<file path="config.mk">
export PLATFORM = ihp-sg13g2
export DESIGN_NAME = wb_merge
export DESIGN_NICKNAME = d
export VERILOG_FILES = /design/src/rtl/pkg_tpu.sv /design/src/rtl/wb_lane_queue.sv /design/src/rtl/wb_merge.sv
export SDC_FILE = /design/constraint.sdc
export NUM_CORES = 1
export LEC_CHECK = 0
export BUFFER_PORTS_ARGS = -buffer_cell sg13g2_buf_4
export CAP_MARGIN = 15
export CORE_MARGIN = 35
export CORE_UTILIZATION = 35
export DETAILED_ROUTE_END_ITERATION = 16
export PLACE_DENSITY_LB_ADDON = 0.1
export SETUP_SLACK_MARGIN = 0.2
export SLEW_MARGIN = 20
export SYNTH_ARGS = -nofsm -noshare
export SYNTH_HDL_FRONTEND = slang
export SYNTH_SLANG_ARGS = --single-unit
export TNS_END_PERCENT = 10
</file>
<file path="constraint.sdc">
create_clock -name clock -period 2.3 [get_ports clock]
set_clock_uncertainty 0.1 [all_clocks]
set_input_delay 0 -clock clock [delete_from_list [all_inputs] [get_ports clock]]
set_output_delay 0 -clock clock [all_outputs]
set_load 0.005 [all_outputs]
</file>
<file path="src/rtl/pkg_tpu.sv">
// Shared TPU backend types: register destinations, data words and write-back entries.
package pkg_tpu;
  localparam int IDX_W          = 5;
  localparam int DATA_W         = 32;
  localparam int WB_QUEUE_DEPTH = 4;

  typedef logic [IDX_W-1:0]  idx_t;
  typedef logic [DATA_W-1:0] data_t;

  typedef struct packed {
    logic v;
    idx_t idx;
  } dst_t;

  typedef struct packed {
    idx_t  idx;
    data_t data;
  } wb_ent_t;

  typedef enum logic {LANE_INT = 1'b0, LANE_FP = 1'b1} lane_e;
endpackage

</file>
<file path="src/rtl/wb_lane_queue.sv">
// Per-lane write-back FIFO; an empty queue presents the same-cycle input as its head.
module wb_lane_queue
  import pkg_tpu::*;
#(
  parameter int DEPTH = WB_QUEUE_DEPTH
) (
  input  logic    clock,
  input  logic    reset,
  input  logic    in_v_i,
  input  wb_ent_t in_ent_i,
  input  logic    grant_i,
  output logic    cand_v_o,
  output wb_ent_t cand_o,
  output logic    full_o,
  output logic    drop_o
);
  localparam int PW = $clog2(DEPTH);
  localparam int CW = $clog2(DEPTH) + 1;

  wb_ent_t        mem_q [DEPTH];
  logic [PW-1:0]  wr_q, rd_q;
  logic [CW-1:0]  cnt_q, cnt_d;
  logic           full_q;
  logic           empty, at_cap, pop, bypass, push;

  assign empty    = (cnt_q == '0);
  assign at_cap   = (cnt_q == CW'(DEPTH));
  assign cand_v_o = !empty || in_v_i;
  assign cand_o   = empty ? in_ent_i : mem_q[rd_q];

  // A grant on an empty queue consumes the input directly, so nothing is stored.
  assign pop    = grant_i && !empty;
  assign bypass = grant_i && empty;
  assign push   = in_v_i && !bypass && (!at_cap || pop);
  assign drop_o = in_v_i && at_cap && !pop;
  assign full_o = full_q;

  always_comb begin
    cnt_d = cnt_q;
    if (push && !pop)      cnt_d = cnt_q + CW'(1);
    else if (pop && !push) cnt_d = cnt_q - CW'(1);
  end

  always_ff @(posedge clock) begin
    if (reset) begin
      wr_q   <= '0;
      rd_q   <= '0;
      cnt_q  <= '0;
      full_q <= 1'b0;
    end else begin
      if (push) wr_q <= wr_q + PW'(1);
      if (pop)  rd_q <= rd_q + PW'(1);
      cnt_q  <= cnt_d;
      full_q <= (cnt_d >= CW'(DEPTH - 1));
    end
  end

  always_ff @(posedge clock) begin
    if (push) mem_q[wr_q] <= in_ent_i;
  end
endmodule

</file>
<file path="src/rtl/wb_merge.sv">
// Merges INT and FP lane results into one registered write-back stream, round-robin.
module wb_merge
  import pkg_tpu::*;
#(
  parameter int QUEUE_DEPTH = WB_QUEUE_DEPTH
) (
  input  logic  clock,
  input  logic  reset,
  input  logic  I_Stall,
  input  dst_t  I_INT_WB_Index,
  input  data_t I_INT_WB_Data,
  input  dst_t  I_FP_WB_Index,
  input  data_t I_FP_WB_Data,
  output dst_t  O_WB_Index,
  output data_t O_WB_Data,
  output logic  O_Full_INT,
  output logic  O_Full_FP,
  output logic  O_Overflow
);
  logic [1:0] in_v, cand_v, grant, full, drop;
  wb_ent_t    in_ent [2];
  wb_ent_t    cand   [2];
  lane_e      last_q;
  dst_t       wb_idx_q;
  data_t      wb_data_q;
  logic       ovf_q;

  assign in_v[LANE_INT]   = I_INT_WB_Index.v;
  assign in_v[LANE_FP]    = I_FP_WB_Index.v;
  assign in_ent[LANE_INT] = '{idx: I_INT_WB_Index.idx, data: I_INT_WB_Data};
  assign in_ent[LANE_FP]  = '{idx: I_FP_WB_Index.idx,  data: I_FP_WB_Data};

  for (genvar g = 0; g < 2; g++) begin : g_lane
    wb_lane_queue #(.DEPTH(QUEUE_DEPTH)) u_q (
      .clock    (clock),
      .reset    (reset),
      .in_v_i   (in_v[g]),
      .in_ent_i (in_ent[g]),
      .grant_i  (grant[g]),
      .cand_v_o (cand_v[g]),
      .cand_o   (cand[g]),
      .full_o   (full[g]),
      .drop_o   (drop[g])
    );
  end

  // FP wins a contested cycle only if INT was granted last.
  assign grant[LANE_FP]  = !I_Stall && cand_v[LANE_FP] &&
                           (!cand_v[LANE_INT] || last_q == LANE_INT);
  assign grant[LANE_INT] = !I_Stall && cand_v[LANE_INT] && !grant[LANE_FP];

  always_ff @(posedge clock) begin
    if (reset) begin
      wb_idx_q  <= '0;
      wb_data_q <= '0;
      ovf_q     <= 1'b0;
      last_q    <= LANE_INT;
    end else begin
      wb_idx_q.v <= |grant;
      if (grant[LANE_FP]) begin
        wb_idx_q.idx <= cand[LANE_FP].idx;
        wb_data_q    <= cand[LANE_FP].data;
        last_q       <= LANE_FP;
      end else if (grant[LANE_INT]) begin
        wb_idx_q.idx <= cand[LANE_INT].idx;
        wb_data_q    <= cand[LANE_INT].data;
        last_q       <= LANE_INT;
      end
      ovf_q <= ovf_q || (|drop);
    end
  end

  assign O_WB_Index = wb_idx_q;
  assign O_WB_Data  = wb_data_q;
  assign O_Full_INT = full[LANE_INT];
  assign O_Full_FP  = full[LANE_FP];
  assign O_Overflow = ovf_q;
endmodule

</file>
==> results of run 1 <==
## registers in the layout (all words and copies together) (netlist names), named ones only
register,count
g_lane.u_q.mem_q,296
O_WB_Data,32
g_lane.u_q.cnt_q,6
O_Overflow,1
g_lane.u_q.full_o,2
g_lane.u_q.wr_q,4
last_q,1
O_WB_Index,6
g_lane.u_q.rd_q,4
## metrics by stage
stage | power, uW | cell area, um^2 | hold slack, ps
3_3_place_gp | 14400 | 34700 | 106
3_5_place_dp | 14400 | 34700 | 104
6_report | 19900 | 38600 | 171
2_1_floorplan | 13600 | 33100 | 29.1
5_1_grt | 20700 | 38600 | 153
4_1_cts | 20100 | 38600 | 135
## worst paths after layout
path                                             start               endpoint  slack, ps  cells after the start
worst max-delay path            g_lane[0].u_q.cnt_q[2]           O_WB_Data[0]        290                      8
worst min-delay path                             reset  g_lane[0].u_q.wr_q[0]        170                      3
worst max register to register  g_lane[0].u_q.cnt_q[2]           O_WB_Data[0]        290                      8
worst min register to register            O_WB_Data[6]           O_WB_Data[6]        210                      1
## timing repair
action	4_1_cts	5_1_grt
resized for setup	0	2
hold buffers	79	0
hold endpoints to repair	347	0
setup buffers	0	5
setup endpoints to repair	0	196
## cells by family after synthesis
family | count (synthesis) | share of synthesized area
XOR/XNOR | 8 | 0.00380
other | 1 | 0.000237
flip-flops | 356 | 0.571
AND/OR/NAND/NOR | 213 | 0.0639
buffers and inverters | 110 | 0.0431
multiplexers | 408 | 0.291
AO/OA/AOI/OAI | 74 | 0.0278
## area by class of cell
cell class / instances / area (um^2)
Timing Repair Buffer: 332 / 4110
Clock buffer: 57 / 2590
Tie cell: 356 / 2580
Fill cell: 4861 / 47300
Clock inverter: 1 / 10.9
Sequential cell: 356 / 17400
Multi-Input combinational cell: 703 / 11800
Inverter: 15 / 81.6
## critical path: cells and delay by family, from the launching register on
kind / cells / cell delay (ps)
mux: 1 / 170
buf+inv: 3 / 640
flops: 1 / 190
simple gates: 3 / 630
compound gates: 1 / 150
## power groups by stage
stage	clock network (uW)	registers (uW)	logic, uW
final	5490	11700	2700
after global routing	5820	11900	2970
after CTS	5590	11700	2750
after detailed placement	0	11800	2630
after global placement	0	11800	2600
after floorplan	0	11500	2060
## routing by layer
| layer | GRT usage | wire length, um |
|---|---|---|
| Metal3 | 0.106 | 30000 |
| Metal4 | 0 | 290 |
| Metal2 | 0.133 | 31100 |
| Metal5 | 0 | 0 |
## Yosys cell counts, drive strengths merged
master | n | area [um^2]
nor4 | 43 | 490
mux2 | 334 | 6060
o21ai | 11 | 99.8
or3 | 3 | 38.1
nand3b | 1 | 12.7
mux4 | 74 | 2820
nand2 | 8 | 58.1
xnor2 | 7 | 102
xor2 | 1 | 14.5
nor3 | 49 | 452
nor2 | 58 | 421
nand3 | 2 | 18.1
nand2b | 1 | 9.07
tiehi | 1 | 7.26
a21oi | 17 | 154
dfrbpq | 356 | 17400
inv | 15 | 81.6
or2 | 2 | 18.1
or4 | 2 | 29.0
a21o | 38 | 483
and4 | 1 | 14.5
nand4 | 2 | 21.8
a22oi | 1 | 10.8
a221oi | 7 | 102
buf | 95 | 1240
nor2b | 39 | 354
and2 | 2 | 18.1
==> impl_metrics.yaml, run 1 <==
floorplanning:
  taps: 0
  core_mm2: 0.0859
  rows: 77
  initial_core_util: 0.356
  fp.dieArea_mm2: 0.134
  die_w_um: 366
  pin_count: 120
  die_height_um: 366
power:
  p_leak_uw: 3.24
  ir_drop_v: 0.00477
  combinationalPowerShare: 0.136
  powerDensity_mw_per_mm2: 515
  internal_power_uw: 16400
  switching_power_uw: 3460
  swShare: 0.174
  p_clk_frac: 0.276
  seqPwrFrac: 0.589
timing:
  tightestPinTransition_ps: 450
  finalCriticalPeriod_ps: 2010
  max_slew_margin: 0.821
  clock.fmax_mhz: 499
  drv_slew: 0
  hold_violations: 0
  setup_viol: 0
  fin_setup_tns_ps: 0
  drv_fanout: 0
  fin_crit_sh: 0.872
  setup_ws_ps: 295
  rsz0062_at_grt: "true"
routing:
  drtIter0Drc: 355
  drtPass1Iterations: 5
  drt-total-wl_mm: 61.4
  avgViaCountPerCell: 5.68
  avgRoutedWirePerCell_um: 33.7
  route.detailed.drc: 0
  vias: 10300
  ant_nets: 0
setup_path:
  crit_path_frequent_cell: "buf_1"
  startpoint_type: "register"
  critPathSlowestCell: "nor4_1"
  cp_cell_sequence: "buf_1 -> nor3_1 -> buf_1 -> buf_1 -> mux2_1 -> nor2_1 -> nor4_1 -> a21o_1"
  cp.required_ps: 2360
  path_max_fanout: 8
  cpPeakStageDelay_ps: 320
  criticalPathCategory: "register to register"
  end_kind: "register"
  worst_ep_arrival_time_ps: 2070
clock_tree:
  cts_buffers: 54
  clk_path_buf_depth: 3
  clock-sinks: 356
  path_clk_slew_ps: 20
  h-tree-depth: 3
  root_buffer: "buf_16"
  cts_tree: "done"
  clk_latency_ps: 280
finish:
  drive_above_1_share: 0.118
  antenna_cells: 0
  fin_util: 0.449
  nNetsFinal: 1897
  final_cell_count_no_fill: 1820
  area_growth_pct: 26.3
  final_cell_mix: "dfrbpq_1 (356), tiehi (356), mux2_1 (334)"
synth:
  synth_cell_types: 33
  synth_area_mm2: 0.0306
  synth-seq-cells: 356
  yosysWarnings: 1
  syn_inst: 1170
  synth_area_per_cell_um2: 26.1
  synth_seq_area_share: 0.571
grt:
  groute.usage.overall: 0.0591
  grt_max_degree: 9
  antenna_found_initial: 0
  overflow: 0
  grt_pass1_vias: 11800
  grt_first_pass_wirelength_mm: 89.6
min_path:
  hold_class: "input pin to register"
placement:
  routabilityCongestion: 0.494
  dpl.hpwl_mm: 46.5
  place_ws_ps: 253
  portBuffers: 119
  dp.cells: 1678
run_status:
  status: "complete, no violations"
job:
  maxCapViolations: 0
Note: power is estimated with default switching activity, not from simulation.
==> run 2, diff against run 1 <==
Settings changed: HOLD_SLACK_MARGIN set to 0.08, REMOVE_ABC_BUFFERS set to 1, SETUP_SLACK_MARGIN 0.2 to unset.
==> impl_metrics.yaml, run 2 (same netlist as run 1, synthesis figures left out) <==
setup_path:
  cp.required_ps: 2360
  rr_worst_depth: 7
  cp_cell_sequence: "buf_1 -> nor4_2 -> a22oi_1 -> mux2_1 -> nor4_2 -> buf_1 -> mux2_1"
  r2r-end: "g_lane[0].u_q.mem_q[2][34]"
  critPathSlowestCell: "nor4_2"
  crit_family: "simple AND/OR/NAND/NOR gates"
  criticalPathCategory: "register to register"
  end_kind: "register"
  crit_buf_inv: 2
  cpPeakStageDelay_ps: 330
  startpoint_type: "register"
  worst_ep_arrival_time_ps: 2110
  path_max_fanout: 8
  worst-path-stages: 7
  startpoint: "g_lane[1].u_q.cnt_q[0]"
  ff2ff_setup_slack_ps: 250
  setup.worst_path.end: "g_lane[0].u_q.mem_q[2][34]"
  r2r_start: "g_lane[1].u_q.cnt_q[0]"
clock_tree:
  cts_tree: "done"
  clk_path_buf_depth: 3
  clock-sinks: 356
  clk_latency_ps: 280
  cts_buffers: 54
  path_clk_slew_ps: 30
  root_buffer: "buf_16"
  h-tree-depth: 3
  cts_setup_buffers: 0
routing:
  wl_metal3_mm: 30.2
  vias: 10300
  ant_nets: 0
  drtIter0Drc: 336
  route.detailed.drc: 0
  metal4_wirelength_um: 419
  avgRoutedWirePerCell_um: 34.1
  drt-total-wl_mm: 62.2
  drtPass1Iterations: 5
  avgViaCountPerCell: 5.65
  wl_metal2_mm: 31.6
power:
  ir_drop_v: 0.0107
  p_leak_uw: 3.22
  swShare: 0.175
  seqPwrFrac: 0.587
  powerDensity_mw_per_mm2: 514
  finalPower_uw: 19900
  p_clk_frac: 0.276
  switching_power_uw: 3490
  internal_power_uw: 16400
  combinationalPowerShare: 0.137
finish:
  fillers: 4909
  drive_above_1_share: 0.124
  fin_util: 0.451
  antenna_cells: 0
  nNetsFinal: 1902
  largest_reg_flops: 296
  final_cell_mix: "dfrbpq_1 (356), tiehi (356), mux2_1 (334)"
  area_growth_pct: 26.9
  largest-register: "g_lane.u_q.mem_q"
timing:
  tightestPinTransition_ps: 386
  clock.fmax_mhz: 488
  drv_slew: 0
  hold_violations: 0
  fin_crit_sh: 0.890
  hold_slack_ps: 180
  drv_fanout: 0
  setup_viol: 0
  finalCriticalPeriod_ps: 2050
  max_slew_margin: 0.846
  setup_ws_ps: 252
  fin_setup_tns_ps: 0
  rsz0062_at_grt: "false"
floorplanning:
  die_w_um: 366
  core_mm2: 0.0859
  initial_core_util: 0.356
  fp.dieArea_mm2: 0.134
  taps: 0
  pin_count: 120
  rows: 77
  die_height_um: 366
grt:
  grt_pass1_vias: 11800
  grt_max_degree: 9
  groute.usage.overall: 0.0602
  grt_first_pass_wirelength_mm: 91.3
  antenna_found_initial: 0
  overflow: 0
min_path:
  hold_class: "input pin to register"
placement:
  routabilityCongestion: 0.495
  dpl.hpwl_mm: 47.9
  portBuffers: 119
  place_ws_ps: 28.7
job:
  maxCapViolations: 0
run_status:
  status: "complete, no violations"
## run 2: cell count changes in the layout (fill, tap and decap cells not counted), sizes merged
cell,change
buf,+5
## run 2: power groups by stage
stage | Sequential (uW) | Combinational (uW) | Clock, uW
after CTS | 11700 | 2780 | 5600
after floorplan | 11600 | 2040 | 0
after global routing | 11900 | 2980 | 5820
after detailed placement | 11800 | 2650 | 0
final | 11700 | 2720 | 5500
after global placement | 11800 | 2630 | 0
## run 2: per-stage QoR
stage	area, um^2	cells
final	38800	1825
after global routing	38800	1825
after CTS	38800	1825
after detailed placement	34900	1688
after global placement	34900	1687
after floorplan	31900	1430
## run 2: worst reg2reg max path, stage delays in order (launching register included)
cell and delay [ps]:
dfrbpq_1 210, buf_1 120, nor4_2 220, a22oi_1 150, mux2_1 230, nor4_2 340, buf_1 330, mux2_1 230
## run 2: worst min path at each step
stage / start / endpoint / slack (ps) / cells past startpoint
after floorplan: reset / O_Overflow / -50 / 1
after global placement: reset / O_Overflow / 80 / 2
after detailed placement: reset / O_Overflow / 70 / 2
after CTS: reset / O_Overflow / 140 / 3
after global routing: reset / O_Overflow / 140 / 3
final: reset / O_Overflow / 180 / 3
## run 2: area by class of cell
| cell class | count | area (um^2) | area share |
|---|---|---|---|
| clock buffer | 57 | 2590 | 0.0667 |
| clock inverter | 1 | 10.9 | 0.000281 |
| inverter | 15 | 81.6 | 0.00211 |
| timing repair buffer | 337 | 4270 | 0.110 |
| sequential | 356 | 17400 | 0.450 |
| multi-input combinational | 703 | 11800 | 0.304 |
| tie | 356 | 2580 | 0.0666 |
## run 2: routing by layer
metal / vias to the layer above / GRT usage / share of wire
Metal1: 5627 / - / -
Metal4: 0 / 0 / 0.0067
Metal5: - / 0 / 0
Metal2: 4628 / 0.136 / 0.51
Metal3: 54 / 0.107 / 0.49
## run 2: what timing repair did
item                                    CTS  global route
endpoints found under the hold margin   355             0
hold buffers                             79             0
endpoints found under the setup margin    1             0
resized for setup                         1             0
==> run 3, diff against run 2 <==
Settings changed: CELL_PAD_IN_SITES_DETAIL_PLACEMENT set to 2, CELL_PAD_IN_SITES_GLOBAL_PLACEMENT set to 2.
==> impl_metrics.yaml, run 3 (same netlist as run 1, synthesis figures left out) <==
setup_path:
  path_max_fanout: 8
  worst_ep_arrival_time_ps: 2010
  cp.required_ps: 2360
  criticalPathCategory: "register to register"
  end_kind: "register"
  r2r_start: "g_lane[0].u_q.cnt_q[1]"
  startpoint: "g_lane[0].u_q.cnt_q[1]"
  ff2ff_setup_slack_ps: 350
  r2r-end: "g_lane[0].u_q.mem_q[3][3]"
  startpoint_type: "register"
  rr_worst_depth: 7
timing:
  clock.fmax_mhz: 512
  rsz0062_at_grt: "false"
  finalCriticalPeriod_ps: 1950
  max_slew_margin: 0.825
  drv_fanout: 0
  fin_crit_sh: 0.850
  drv_slew: 0
  setup_viol: 0
  hold_slack_ps: 160
  hold_violations: 0
  tightestPinTransition_ps: 439
finish:
  area_growth_pct: 26.9
  nNetsFinal: 1894
  multi_input_area_mm2: 0.0118
  antenna_cells: 0
  largest-register: "g_lane.u_q.mem_q"
  largest_reg_flops: 296
  design_area_mm2: 0.0388
  seqCellArea_mm2: 0.0174
  final_cell_mix: "dfrbpq_1 (356), tiehi (356), mux2_1 (334)"
  fillers: 5108
  drive_above_1_share: 0.133
routing:
  wl_metal3_mm: 30.4
  route.detailed.drc: 0
  drtIter0Drc: 339
  avgViaCountPerCell: 5.81
  routed.top_layer: "Metal5"
  ant_nets: 0
  vias: 10600
  drt-total-wl_mm: 66.3
  drtPass1Iterations: 4
  metal4_wirelength_um: 178
  wl_metal2_mm: 35.8
  avgRoutedWirePerCell_um: 36.5
floorplanning:
  rows: 77
  fp.dieArea_mm2: 0.134
  pin_count: 120
  die_w_um: 366
  die_height_um: 366
  core_mm2: 0.0859
  initial_core_util: 0.356
  taps: 0
placement:
  routabilityCongestion: 0.497
  dpl.hpwl_mm: 50.2
  portBuffers: 119
  post_dp_cell_area_mm2: 0.0349
clock_tree:
  clock-sinks: 356
  cts_buffers: 54
  clk_latency_ps: 280
  cts_tree: "done"
  clk_path_buf_depth: 3
  h-tree-depth: 3
  path_clk_slew_ps: 30
  root_buffer: "buf_16"
job:
  maxCapViolations: 0
run_status:
  status: "complete, no violations"
power:
  powerDensity_mw_per_mm2: 515
  p_leak_uw: 3.20
  finalPower_uw: 20000
  ir_drop_v: 0.00512
min_path:
  hold_path_depth: 3
  whs_endpoint: "g_lane[0].u_q.wr_q[0]"
  holdCritStartpoint: "reset"
  hold_class: "input pin to register"
grt:
  groute.usage.overall: 0.0648
  grt_first_pass_wirelength_mm: 99.3
  grt_pass1_vias: 12500
  overflow: 0
  grt_max_degree: 9
  antenna_found_initial: 1
-- run 3: where the power goes --
group          internal, uW  switching, uW  total (uW)
clock                  3610           1900        5510
sequential            11000            680       11700
combinational          1810            942        2750
-- run 3: per-stage QoR --
| step | setup TNS [ps] | util | setup WS [ps] | std cells |
|---|---|---|---|---|
| floorplan | -320400 | - | -1380 | 1430 |
| global placement | 0 | 0.406 | 149 | 1679 |
| detailed placement | 0 | 0.406 | 120 | 1679 |
| CTS | 0 | 0.451 | 101 | 1815 |
| global route | 0 | 0.451 | 177 | 1817 |
| finish | 0 | 0.451 | 346 | 1817 |
-- run 3: worst max-delay path by stage --
stage                                           end  slack, ps
after CTS                              O_WB_Data[5]        100
final                     g_lane[0].u_q.mem_q[3][3]        350
after detailed placement               O_WB_Data[5]        120
after global routing      g_lane[1].u_q.mem_q[0][0]        180
after global placement                O_WB_Data[27]        150
after floorplan           g_lane[0].u_q.mem_q[1][0]      -1380
-- run 3: area by class of cell --
class	instances	share of cell area
Tie cell	356	0.0666
Sequential cell	356	0.450
Clock buffer	57	0.0667
Multi-Input combinational cell	703	0.304
Inverter	15	0.00211
Timing Repair Buffer	329	0.110
Clock inverter	1	0.000281
-- run 3: what timing repair did --
action / in CTS / in global routing
setup buffers: 0 / 2
hold buffers: 78 / 0
hold endpoints to repair: 355 / 0
gates resized for setup: 0 / 0
endpoints found under the setup margin: 0 / 13
-- run 3: per-layer routing --
layer | vias to the layer above | global-route usage
Metal1 | 5614 | -
Metal2 | 4907 | 0.154
Metal5 | - | 0
Metal4 | 2 | 0
Metal3 | 39 | 0.109
-- run 3: worst max-delay path, cell delays in order (launching register included) --
cell	delay [ps]
dfrbpq_1	200
or4_1	290
a22oi_1	140
mux2_1	270
nor3_2	140
buf_1	200
buf_1	260
mux2_1	220
